<file path="src/rtl/fpu_add_result_buffer.sv">
// Result buffer behind the single-precision FPU adder.
// Every adder result pulse goes into a first-word-fall-through FIFO. The
// FIFO head is presented to the consumer with a valid/ready handshake.
// An in-flight counter lets the upstream issuer send an add only when a FIFO
// slot is guaranteed to be free for its result. Sticky flags report misuse
// and NaN results, for debug.
module fpu_add_result_buffer #(
  parameter int DATA_W = 32,
  parameter int DEPTH  = 8,
  parameter int CNT_W  = $clog2(DEPTH + 1)
) (
  input  logic              aclk,
  input  logic              areset,
  input  logic              issue_fire,
  output logic              credit_avail,
  input  logic              result_tvalid,
  input  logic [DATA_W-1:0] result_tdata,
  output logic              m_tvalid,
  input  logic              m_tready,
  output logic [DATA_W-1:0] m_tdata,
  output logic [CNT_W-1:0]  count,
  output logic [CNT_W-1:0]  in_flight,
  input  logic              err_clr,
  output logic              overflow,
  output logic              credit_err,
  output logic              orphan_err,
  output logic              nan_seen
);

  localparam int PTR_W = (DEPTH > 1) ? $clog2(DEPTH) : 1;
  localparam logic [CNT_W-1:0] DEPTH_CNT = CNT_W'(DEPTH);
  // The credit sum needs one extra bit: in_flight + count can reach 2*DEPTH
  // under illegal use.
  localparam logic [CNT_W:0]   DEPTH_SUM = (CNT_W + 1)'(DEPTH);
  localparam int FLAG_N = 4;

  // Bit positions of the sticky flags in the packed flag vector.
  localparam int F_OVERFLOW = 0;
  localparam int F_CREDIT   = 1;
  localparam int F_ORPHAN   = 2;
  localparam int F_NAN      = 3;

  logic [DATA_W-1:0] mem [DEPTH];

  logic [PTR_W-1:0]  rd_ptr_reg, rd_ptr_next;
  logic [PTR_W-1:0]  wr_ptr_reg, wr_ptr_next;
  logic [CNT_W-1:0]  count_reg, count_next;
  logic [CNT_W-1:0]  in_flight_reg, in_flight_next;
  logic [FLAG_N-1:0] flag_reg;
  logic [FLAG_N-1:0] flag_set;

  logic push;
  logic pop;
  logic full;
  logic accept;
  logic wr_en;
  logic inc;
  logic dec;
  logic push_is_nan;
  logic [CNT_W:0] credit_sum;

  // The handshake is driven from registered state only. m_tdata comes straight
  // from the array, so the head is visible in the cycle after its write.
  assign m_tvalid = (count_reg != '0);
  assign m_tdata  = mem[rd_ptr_reg];
  assign count     = count_reg;
  assign in_flight = in_flight_reg;

  // Credit depends only on registered counters. This keeps issue_fire free of
  // any combinational path from the consumer or from the adder.
  assign credit_sum   = {1'b0, in_flight_reg} + {1'b0, count_reg};
  assign credit_avail = (credit_sum < DEPTH_SUM);

  assign push   = result_tvalid;
  assign pop    = m_tvalid & m_tready;
  assign full   = (count_reg == DEPTH_CNT);
  // When the FIFO is full, a push is stored only if the head leaves in the same cycle.
  assign accept = push & (~full | pop);
  assign wr_en  = accept & ~areset;

  assign inc = issue_fire & credit_avail;
  assign dec = result_tvalid & (in_flight_reg != '0);

  // A NaN has an all-ones exponent and a non-zero mantissa. An infinity has a
  // zero mantissa and does not count as a NaN.
  assign push_is_nan = (result_tdata[30:23] == 8'hFF) && (result_tdata[22:0] != 23'd0);

  // Next-state computation for the pointers and for both counters.
  always_comb begin
    rd_ptr_next    = rd_ptr_reg;
    wr_ptr_next    = wr_ptr_reg;
    count_next     = count_reg;
    in_flight_next = in_flight_reg;

    if (pop) begin
      rd_ptr_next = rd_ptr_reg + PTR_W'(1);
    end
    if (accept) begin
      wr_ptr_next = wr_ptr_reg + PTR_W'(1);
    end

    if (accept && !pop) begin
      count_next = count_reg + CNT_W'(1);
    end else if (pop && !accept) begin
      count_next = count_reg - CNT_W'(1);
    end

    if (inc && !dec) begin
      in_flight_next = in_flight_reg + CNT_W'(1);
    end else if (dec && !inc) begin
      in_flight_next = in_flight_reg - CNT_W'(1);
    end
  end

  // Set conditions for each sticky flag in this cycle.
  always_comb begin
    flag_set             = '0;
    flag_set[F_OVERFLOW] = push & ~accept;
    flag_set[F_CREDIT]   = issue_fire & ~credit_avail;
    flag_set[F_ORPHAN]   = result_tvalid & (in_flight_reg == '0);
    flag_set[F_NAN]      = accept & push_is_nan;
  end

  // Register the pointers and counters. Reset drops anything that is pending.
  always_ff @(posedge aclk) begin
    if (areset) begin
      rd_ptr_reg    <= '0;
      wr_ptr_reg    <= '0;
      count_reg     <= '0;
      in_flight_reg <= '0;
    end else begin
      rd_ptr_reg    <= rd_ptr_next;
      wr_ptr_reg    <= wr_ptr_next;
      count_reg     <= count_next;
      in_flight_reg <= in_flight_next;
    end
  end

  // FIFO storage. It has no reset, so it can map onto distributed or block memory.
  always_ff @(posedge aclk) begin
    if (wr_en) begin
      mem[wr_ptr_reg] <= result_tdata;
    end
  end

  // Sticky flags. In the same cycle, a new event takes priority over err_clr.
  generate
    for (genvar gi = 0; gi < FLAG_N; gi++) begin : g_flag
      always_ff @(posedge aclk) begin
        if (areset) begin
          flag_reg[gi] <= 1'b0;
        end else if (flag_set[gi]) begin
          flag_reg[gi] <= 1'b1;
        end else if (err_clr) begin
          flag_reg[gi] <= 1'b0;
        end
      end
    end
  endgenerate

  assign overflow   = flag_reg[F_OVERFLOW];
  assign credit_err = flag_reg[F_CREDIT];
  assign orphan_err = flag_reg[F_ORPHAN];
  assign nan_seen   = flag_reg[F_NAN];

endmodule

</file>
<file path="config.mk">
export PLATFORM = ihp-sg13g2
export DESIGN_NAME = fpu_add_result_buffer
export DESIGN_NICKNAME = d
export VERILOG_FILES = /design/src/rtl/fpu_add_result_buffer.sv
export SDC_FILE = /design/constraint.sdc
export NUM_CORES = 1
export LEC_CHECK = 0
export BUFFER_PORTS_ARGS = -buffer_cell sg13g2_buf_4
export CORE_ASPECT_RATIO = 1.2
export CORE_UTILIZATION = 45
export DETAILED_ROUTE_END_ITERATION = 16
export GPL_TIMING_DRIVEN = 0
export SYNTH_ARGS = -nofsm -noshare
export SYNTH_HDL_FRONTEND = slang
export SYNTH_SLANG_ARGS = --single-unit
</file>
<file path="constraint.sdc">
create_clock -name aclk -period 2.65 [get_ports aclk]
set_clock_uncertainty 0.05 [all_clocks]
set_input_delay 0.53 -clock aclk [delete_from_list [all_inputs] [get_ports aclk]]
set_output_delay 0.53 -clock aclk [all_outputs]
set_load 0.01 [all_outputs]
</file>
# Word-level counts from Yosys, hierarchy flattened

Memory sizes are Yosys's and may differ from the RTL's. A register that Yosys moved wholly into a read port is not among the register bits.
Index checks and enable logic that the tools add are counted.

Logic and storage cells: 65
Register bits: 18
Memories kept: 1
Memory bits (read-only): 0
Input port bits: 38
RAM bits: 256
Output and inout bits: 46
Bits in latches: 0

Memories:

| name | words | width | rd ports | clocked after memory_dff | wr ports | line | source |
|---|---|---|---|---|---|---|---|
| mem  | 8     | 32    | 1        | 1                        | 1        | 43   | `logic [DATA_W-1:0] mem [DEPTH];` |

Order comparisons: 1
Shift-type cells: 0
Mux-type cells: 13
Reductions and logical operators: 19
Multiply operators: 0
Bitwise logic cells: 14
Add/sub/neg operators: 7
Equality and inequality tests: 2
Divide/modulo/power cells: 0

Operators with widths:

| cell                | count |
|---|---|
| $reduce_bool 23->1  | 1 |
| $mux 4              | 4 |
| $reduce_bool 2->1   | 6 |
| $and 1x1->1         | 9 |
| $add 4x1->4 const B | 2 |
| $eq 8x8->1 const B  | 1 |
| $reduce_bool 4->1   | 2 |
| $sub 4x1->4 const B | 2 |
| $mux 1              | 7 |
| $add 3x1->3 const B | 2 |
| $mux 3              | 2 |
| $add 4x4->5         | 1 |
| $logic_and 1x1->1   | 5 |
| $lt 5x4->1 const B  | 1 |
| $eq 4x4->1 const B  | 1 |
| $logic_not 1->1     | 4 |
| $logic_not 4->1     | 1 |
| $not 1->1           | 4 |
| $or 1x1->1          | 1 |

# Logic depth before layout (Yosys ltp)

Gate-level depths: netlist (run 1).

Depth in word-level cells: 8
Depth in mapped cells: 9
Mapped depth without buffers: 5

# Least setup slack after synthesis (run 1)

Ideal clock, no wire load.

Path type: input port to flip-flop
From: input m_tready
To: memory mem[2][15]
Path buffers: 3
Slack: 1,006 ps
Required time: 2,478 ps
Arrival time: 1,472 ps
Stages on the path: 7
Setup time: 122 ps
Cell sequence: nand3b_1 > buf_4 > nand3b_1 > buf_4 > nor4_2 > buf_8 > mux2_1

Longest elaborated chain between the ends: 6

Ends and longest elaborated chain:

| element                      | line | source |
|---|---|---|
| from (decl)                  | 19   | `input logic m_tready,` |
| $and 1x1->1                  | 75   | `assign pop = m_tvalid & m_tready;` |
| $or 1x1->1                   | 78   | `assign accept = push & (~full \| pop);` |
| $and 1x1->1                  | 78   |  |
| $and 1x1->1                  | 79   | `assign wr_en = accept & ~areset;` |
| $mux 1                       | 141  | `if (wr_en) begin` |
| $mux 1 (not written as such) | 142  | `mem[wr_ptr_reg] <= result_tdata;` |
| to (decl)                    | 43   |  |

No other way between the ends.

==> results of run 1 <==
[cell type report]
cell class              count  area, um^2
flip-flops and latches    277       13600
inverters                   7        38.1
repair buffers            127        1290
plain buffers              93        1090
fillers                  2527       22300
multi-input cells         461        8830
tie cells                 277        2010
clock buffers              50        2050
[metal layers]
| metal | wire [um] | share of wire [%] | vias up | track usage [%] |
|---|---|---|---|---|
| Metal1 | - | - | 3994 | - |
| Metal2 | 22700 | 54 | 3395 | 19.1 |
| Metal4 | 217 | 0.51 | 0 | 0 |
| Metal3 | 19500 | 46 | 43 | 13.6 |
| Metal5 | 0 | 0 | - | 0 |
[cell families (layout without fill, tap and decap cells)]
kind of cell           after synthesis  after routing  synth area share (%)
multiplexers                       357            357                  33.0
flip-flops                         277            277                  57.7
buffers and inverters              100            277                  4.80
AND/OR/NAND/NOR                     84             84                  3.55
AO/OA/AOI/OAI                       12             12                 0.501
XOR/XNOR                             8              8                 0.493
other                                1            277                0.0308
[where the power goes]
part / switching, W / internal (W)
Combinational: 0.000514 / 0.000837
Clock: 0.00124 / 0.00246
Sequential: 0.000192 / 0.00643
Total: 0.00195 / 0.00972
[through the flow]
stage               instances  util [%]  cell area, um^2  setup slack, ps
global route             1292      56.4            28900             26.8
detailed placement       1242      52.4            26800              237
CTS                      1292      56.4            28900              115
floorplan                1115         -            25500             1010
global placement         1164      51.3            26200              646
finish                   1292      56.4            28900              158
[worst min-delay path by stage]
stage | depth (start not counted) | to | start | slack (ps)
finish | 2 | nan_seen | nan_seen | 260
detailed placement | 2 | overflow | overflow | 250
floorplan | 2 | wr_ptr_reg[0] | wr_ptr_reg[0] | 240
global placement | 2 | nan_seen | nan_seen | 250
global route | 1 | mem[2][11] | mem[2][11] | 270
CTS | 2 | overflow | overflow | 260
[cell usage in the layout, fill, tap and decap left out, types with 5 or more instances in the layout]
cell,instances
tiehi,277
nor2_1,19
nand3b_1,5
buf_4,51
a21oi_1,7
buf_1,126
nand3_1,7
nand2_1,11
dfrbpq_1,277
buf_2,26
mux2_1,293
mux4_1,64
nand4_1,6
buf_16,44
inv_1,7
buf_8,23
nor4_1,6
and2_1,6
[worst reg2reg max path, stage delays in order (launching register included)]
cell and delay [ps]:
dfrbpq_1 220, buf_16 100, buf_1 160, nor2_2 80
nand3b_1 50, buf_4 100, nand3b_1 90, buf_4 110
nor4_2 410, buf_8 200, buf_1 280, mux2_1 240
[timing repair]
action | 4_1_cts | 5_1_grt
endpoints found under the setup margin | 28 | 0
gates resized for setup | 6 | 0
hold buffers | 0 | 0
==> reports/qor.yml, run 1 <==
status: "finished, final reports clean"
required_ps: 2070
taps: 0
netlist.area_leader.share_pct: 57.7
final_nets: 1326
synth_cells: 839
setup-tns-final_ps: 0
drtAntennaViolNets: 0
cts_max_path_buffers: 3
r2r-start: "count[2]"
drv_fanout: 0
arrival_ps: 1910
hold_class: "flop to flop"
h-tree-depth: 3
crit_chain: "buf_1 > buf_1 > buf_2 > buf_2 > mux4_1 > mux2_1 > buf_4"
wl_um: 42300
reg2reg_slack_ps: 430
cts_tree: "built"
antenna_cells: 0
netlist_area_mm2: 0.0235
critPathBufInv: 5
grt_pass1_vias: 8367
grt_max_degree: 9
yosysTopAreaCell: "dfrbpq_1"
endpoint: "m_tdata[14]"
path_clk_slew_ps: 30
grt_overflow: 0
ys_types: 35
vias: 7432
grt_pass1_wl_um: 63100
clk_latency_ps: 300
setup_viol: 0
via_per_inst: 5.75
hold_ws_ps: 255
critPathMaxStageDelay_ps: 290
yosysMostFrequentCell: "mux2_1"
cts_setup_buffers: 0
cp-end-kind: "primary output"
hold_violations: 0
drv_cap: 0
cp_top_family: "buffers and inverters"
fin_crit_sh_pct: 94.1
place_congestion: 0.488
cts_buffers: 44
syn_area_per_cell_um2: 28.0
port_buffers: 49
root_buffer: "buf_8"
yosysWarnings: 1
ys_top_cells_by_area: "dfrbpq_1, mux2_1, mux4_1, buf_1, buf_8"
die_h_um: 286
crit_cells: 7
totalPowerFinal_w: 0.0117
hpwl_um: 31100
first_iter_violations: 275
ys.flop_type: "dfrbpq_1"
slew_headroom_pct: 79.3
slew_viol_final: 0
core-area_mm2: 0.0512
die_area_mm2: 0.0696
ys_seq_area_share_pct: 57.7
largest_reg_flops: 256
drc: 0
peakVddDrop_mv: 6.98
synth-seq-cells: 277
p_leak_nw: 1610
initial_core_util_pct: 46.0
num_io_pins: 84
antenna_found_initial: 0
rsz0062_at_grt: "no"
tightest_slew_ps: 519
grt_usage_pct: 8.05
wl_per_cell_um: 32.8
cpMaxStageDelayCell: "mux4_1"
r2r_cells: 11
die_w_um: 244
fmax_mhz: 401
crit_path_start_kind: "flop"
r2r_end: "mem[4][9]"
area_growth_pct: 22.7
path_max_fanout: 8
synth_common_cells: "mux2_1, dfrbpq_1, mux4_1, buf_1, buf_2"
row_count: 65
layout-drive-gt1-share_pct: 11.7
drtPass1Iterations: 6
worstSetupPathType: "flop to primary output"
cts.sinks: 277
min_period_ps: 2490
power_density_mw_per_mm2: 404
Note: power is estimated with default switching activity, not from simulation.
==> inputs of run 2 (changes only) <==
--- a/config.mk
+++ b/config.mk
@@ -5,11 +5,15 @@
 export SDC_FILE = /design/constraint.sdc
 export NUM_CORES = 1
 export LEC_CHECK = 0
-export BUFFER_PORTS_ARGS = -buffer_cell sg13g2_buf_4
+export ABC_AREA = 0
+export BUFFER_PORTS_ARGS = -buffer_cell sg13g2_buf_2
+export CELL_PAD_IN_SITES_DETAIL_PLACEMENT = 0
+export CELL_PAD_IN_SITES_GLOBAL_PLACEMENT = 2
 export CORE_ASPECT_RATIO = 1.2
 export CORE_UTILIZATION = 45
 export DETAILED_ROUTE_END_ITERATION = 16
 export GPL_TIMING_DRIVEN = 0
+export PLACE_DENSITY_LB_ADDON = 0.1
 export SYNTH_ARGS = -nofsm -noshare
 export SYNTH_HDL_FRONTEND = slang
 export SYNTH_SLANG_ARGS = --single-unit
==> reports/qor.yml, run 2 (synthesized netlist as in run 1, its figures left out) <==
critPathMaxStageDelay_ps: 290  # about the same
final_nets: 1326  # unchanged
rsz0062_at_grt: "no"
hold_ws_ps: 251  # -4.73 ps
taps: 0  # unchanged
required_ps: 2070  # about the same
peakVddDrop_mv: 5.02  # -28%
wl_per_cell_um: 33.5  # +2.1%
setup-tns-final_ps: 0  # unchanged
clk_latency_ps: 310  # about the same
drv_fanout: 0  # unchanged
worstSetupPathType: "flop to primary output"
design_area_mm2: 0.0286  # -0.92%
arrival_ps: 1930  # +20 ps
critPathBufInv: 5  # unchanged
layout-drive-gt1-share_pct: 11.7  # unchanged
area_growth_pct: 21.6
cts.sinks: 277  # unchanged
path_max_fanout: 8  # unchanged
p_leak_nw: 1610  # about the same
die_area_mm2: 0.0696  # unchanged
drc: 0  # unchanged
final_cells: 1292  # unchanged
drv_cap: 0  # unchanged
grt_pass1_vias: 8464  # +1.2%
grt_pass1_wl_um: 65400  # +3.6%
most-common-layout-cells: "mux2_1, dfrbpq_1, tiehi, buf_1, buf_2"
cts_tree: "built"
drtPass1Iterations: 4  # -2
hpwl_um: 31700  # +1.9%
grt_max_degree: 9  # unchanged
slew_headroom_pct: 77.7  # -1.6 points
grt_usage_pct: 8.34  # +0.29 points
path_clk_slew_ps: 30  # about the same
totalPowerFinal_w: 0.0116  # -0.60%
cp-end-kind: "primary output"
post_dp_cell_area_mm2: 0.0265  # -0.99%
initial_core_util_pct: 46.0  # unchanged
via_per_inst: 5.73  # -0.35%
holdBufCountCts: 0  # unchanged
vias: 7406  # -0.35%
crit_chain: "buf_1 > buf_1 > buf_2 > buf_2 > mux4_1 > mux2_1 > buf_2"
hold_class: "flop to flop"
cts_max_path_buffers: 3  # unchanged
h-tree-depth: 3  # unchanged
cpMaxStageDelayCell: "mux4_1"
final_common_cell: "mux2_1"
cp_common_cell: "buf_2"
hold_violations: 0  # unchanged
num_io_pins: 84  # unchanged
antenna_found_initial: 0  # unchanged
status: "finished, final reports clean"
antenna_cells: 0  # unchanged
row_count: 65  # unchanged
crit_path_start_kind: "flop"
first_iter_violations: 236  # -14%
root_buffer: "buf_8"
wl_um: 43200  # +2.1%
port_buffers: 49  # unchanged
slew_viol_final: 0  # unchanged
fmax_mhz: 399  # -0.53%
largest_reg_flops: 256  # unchanged
cts_setup_buffers: 0  # unchanged
setup_viol: 0  # unchanged
cts_buffers: 44  # unchanged
die_w_um: 244  # unchanged
cp_top_family: "buffers and inverters"
place_congestion: 0.493  # +1.0%
core-area_mm2: 0.0512  # unchanged
power_density_mw_per_mm2: 406  # +0.33%
die_h_um: 286  # unchanged
fin_crit_sh_pct: 94.6  # +0.51 points
drtAntennaViolNets: 0  # unchanged
grt_overflow: 0  # unchanged
min_period_ps: 2510  # +13.4 ps
dp_cells: 1242  # unchanged
tightest_slew_ps: 559  # +39.8 ps
==> run 2: changes by cell type in the layout (fill, tap and decap cells not counted) <==
cell,previous run,this run
buf_4,51,2
buf_2,26,75
==> run 2: path summary, 6_finish.rpt <==
check                               from    endpoint  slack [ps]  cells after the start
worst max-delay path                flop  m_tdata[2]         140                      7
worst min-delay path            overflow    overflow         250                      2
worst max register to register  count[2]  mem[2][17]         400                     11
worst min register to register  overflow    overflow         250                      2
==> run 2: final cells by class <==
class                   instances  area, um^2
multi-input cells             461        8830
inverters                       7        38.1
plain buffers                  93        1090
repair buffers                127        1020
clock buffers                  50        2050
flip-flops and latches        277       13600
tie cells                     277        2010
fillers                      2596       22600
==> run 2: timing repair <==
action                                  CTS  global route
endpoints found under the hold margin     0             0
endpoints found under the setup margin   28             0
resized for setup                         6             0
==> run 2: layer usage <==
metal	part of all wire [%]	routed length (um)	vias to the layer above	track usage (%)
Metal1	-	-	3980	-
Metal2	55	23700	3398	20.2
Metal3	45	19300	28	13.7
Metal4	0.61	262	0	0.0741
Metal5	0	0	-	0
==> run 2: worst register-to-register path, stage by stage, from the launching register on <==
cell and delay [ps]:
dfrbpq_1 220, buf_16 90, buf_1 160, nor2_2 80
nand3b_1 50, buf_4 100, nand3b_1 90, buf_4 110
nor4_2 440, buf_8 200, buf_1 290, mux2_1 240
==> run 2: where the power goes <==
group	internal (W)	total [W]	switching, W
Sequential	0.00643	0.00662	0.000194
Clock	0.00246	0.00372	0.00126
Combinational	0.000763	0.00127	0.000502
Total	0.00965	0.0116	0.00195
==> run 2: through the flow <==
step / setup slack (ps) / utilization, %
5_1_grt: 14.7 / 55.9
2_1_floorplan: 1010 / -
3_3_place_gp: 621 / 50.8
4_1_cts: 102 / 55.9
6_report: 144 / 55.9
3_5_place_dp: 228 / 51.9
==> inputs of run 3 (changes only) <==
--- a/config.mk
+++ b/config.mk
@@ -6,13 +6,14 @@
 export NUM_CORES = 1
 export LEC_CHECK = 0
 export ABC_AREA = 0
-export BUFFER_PORTS_ARGS = -buffer_cell sg13g2_buf_2
 export CELL_PAD_IN_SITES_DETAIL_PLACEMENT = 0
 export CELL_PAD_IN_SITES_GLOBAL_PLACEMENT = 2
 export CORE_ASPECT_RATIO = 1.2
-export CORE_UTILIZATION = 45
+export CORE_UTILIZATION = 35
 export DETAILED_ROUTE_END_ITERATION = 16
+export DONT_BUFFER_PORTS = 1
 export GPL_TIMING_DRIVEN = 0
+export MAX_ROUTING_LAYER = Metal4
 export PLACE_DENSITY_LB_ADDON = 0.1
 export SYNTH_ARGS = -nofsm -noshare
 export SYNTH_HDL_FRONTEND = slang
==> reports/qor.yml, run 3 (synthesized netlist as in run 1, its figures left out) <==
drv_fanout: 0  # unchanged
die_w_um: 272  # +11%
layout-drive-gt1-share_pct: 8.21  # -3.5 points
cts_setup_buffers: 0  # unchanged
via_per_inst: 5.78  # +0.84%
cp-end-kind: "primary output"
most-common-layout-cells: "mux2_1, dfrbpq_1, tiehi, buf_1, mux4_1"
setup-tns-final_ps: 0  # unchanged
setup_viol: 0  # unchanged
largest_reg_flops: 256  # unchanged
worstSetupPathType: "flop to primary output"
p_sw_share_pct: 16.9  # +0.070 points
cts.sinks: 277  # unchanged
combPwrFrac_pct: 9.8  # -1.1 points
design_area_mm2: 0.0284  # -0.87%
post_dp_cell_area_mm2: 0.0261  # -1.7%
p_leak_nw: 2550  # +58%
wl_per_cell_um: 37.0  # +11%
grt_max_degree: 9  # unchanged
cts_buffers: 44  # unchanged
pwr-share-clk_pct: 34.2  # +2.1 points
arrival_ps: 1890  # -40 ps
initial_core_util_pct: 35.6  # -10 points
die_h_um: 319  # +12%
holdBufCountCts: 0  # unchanged
cts_max_path_buffers: 3  # unchanged
root_buffer: "buf_16"
p_seq_share_pct: 56.0  # -1.0 points
die_area_mm2: 0.0867  # +25%
fin_crit_sh_pct: 93.1  # -1.5 points
grt_pass1_vias: 8102  # -4.3%
taps: 0  # unchanged
p_int_w: 0.00982  # +1.8%
cts_tree: "built"
final_nets: 1277  # -3.7%
required_ps: 2070  # about the same
grt_usage_pct: 9.63  # +1.3 points
final_common_cell: "mux2_1"
grt_overflow: 0  # unchanged
area_growth_pct: 20.5
drtAntennaViolNets: 0  # unchanged
peakVddDrop_mv: 4.03  # -20%
drv_cap: 0  # unchanged
path_clk_slew_ps: 20  # about the same
slew_viol_final: 0  # unchanged
antenna_cells: 0  # unchanged
row_count: 74  # +14%
hold_class: "flop to flop"
drtPass1Iterations: 4  # unchanged
antenna_found_initial: 0  # unchanged
status: "finished, final reports clean"
place_congestion: 0.586  # +19%
num_io_pins: 84  # unchanged
grt_pass1_wl_um: 66400  # +1.5%
slew_headroom_pct: 78.3  # +0.57 points
fillers: 3786  # +46%
crit_path_start_kind: "flop"
core-area_mm2: 0.0661  # +29%
hold_violations: 0  # unchanged
hpwl_um: 33500  # +5.7%
h-tree-depth: 3  # unchanged
min_period_ps: 2470  # -39.1 ps
clk_latency_ps: 270  # -40 ps
vias: 7185  # -3.0%
wl_um: 46000  # +6.4%
power_density_mw_per_mm2: 417  # +2.8%
p_sw_w: 0.00200  # +2.3%
fmax_mhz: 405  # +1.6%
port_buffers: 0  # -100%
drc: 0  # unchanged
path_max_fanout: 8  # unchanged
rsz0062_at_grt: "no"
tightest_slew_ps: 545  # -14.2 ps
first_iter_violations: 312  # +32%
run 3: final cells by class:
class | instances | area (um^2) | share of cell area [%]
Multi-Input combinational cell | 461 | 8830 | 31.1
Clock buffer | 50 | 2250 | 7.92
Timing Repair Buffer | 78 | 577 | 2.03
Inverter | 7 | 38.1 | 0.134
Tie cell | 277 | 2010 | 7.09
Buffer | 93 | 1090 | 3.85
Sequential cell | 277 | 13600 | 47.9
run 3: through the flow:
stage          cells  hold slack, ps  total power, W  worst slack, ps  utilization, %
2_1_floorplan   1115             243         0.00753             1010               -
3_3_place_gp    1115             255         0.00781              643            38.7
3_5_place_dp    1193             259         0.00785              184            39.5
4_1_cts         1243             267          0.0119             81.9            42.9
5_1_grt         1243             272          0.0122             9.27            42.9
6_report        1243             263          0.0118              183            42.9
run 3: metal layers:
metal   routed length, um  GRT usage [%]  up-vias  share of wire [%]
Metal5                  0              -        -                  0
Metal4                377              0        0               0.82
Metal3              20900           11.6       27                 45
Metal2              24700           16.9     3264                 54
Metal1                  -              -     3894                  -
run 3: timing repair:
item                                    4_1_cts  5_1_grt
hold endpoints to repair                      0        0
endpoints found under the setup margin       28        0
resized for setup                             6        0
run 3: path summary, 6_finish.rpt:
path	startpoint	to	slack, ps	cells past startpoint
worst max-delay path	flop	m_tdata[9]	180	6
worst min-delay path	mem[7][18]	mem[7][18]	260	1
worst max register to register	count[2]	mem[6][7]	370	11
worst min register to register	mem[7][18]	mem[7][18]	260	1
run 3: worst max-delay path: stages, from the launching register on:
cell,delay (ps)
dfrbpq_1,160
buf_1,150
buf_1,300
buf_2,230
buf_2,270
mux4_1,310
mux2_1,190
run 3: power groups by stage:
stage	Clock (W)	Combinational, W	Sequential, W
after floorplan	0	0.000931	0.00660
after global placement	0	0.00114	0.00667
after detailed placement	0	0.00118	0.00667
after CTS	0.00411	0.00119	0.00663
after global routing	0.00427	0.00129	0.00667
final	0.00404	0.00116	0.00662
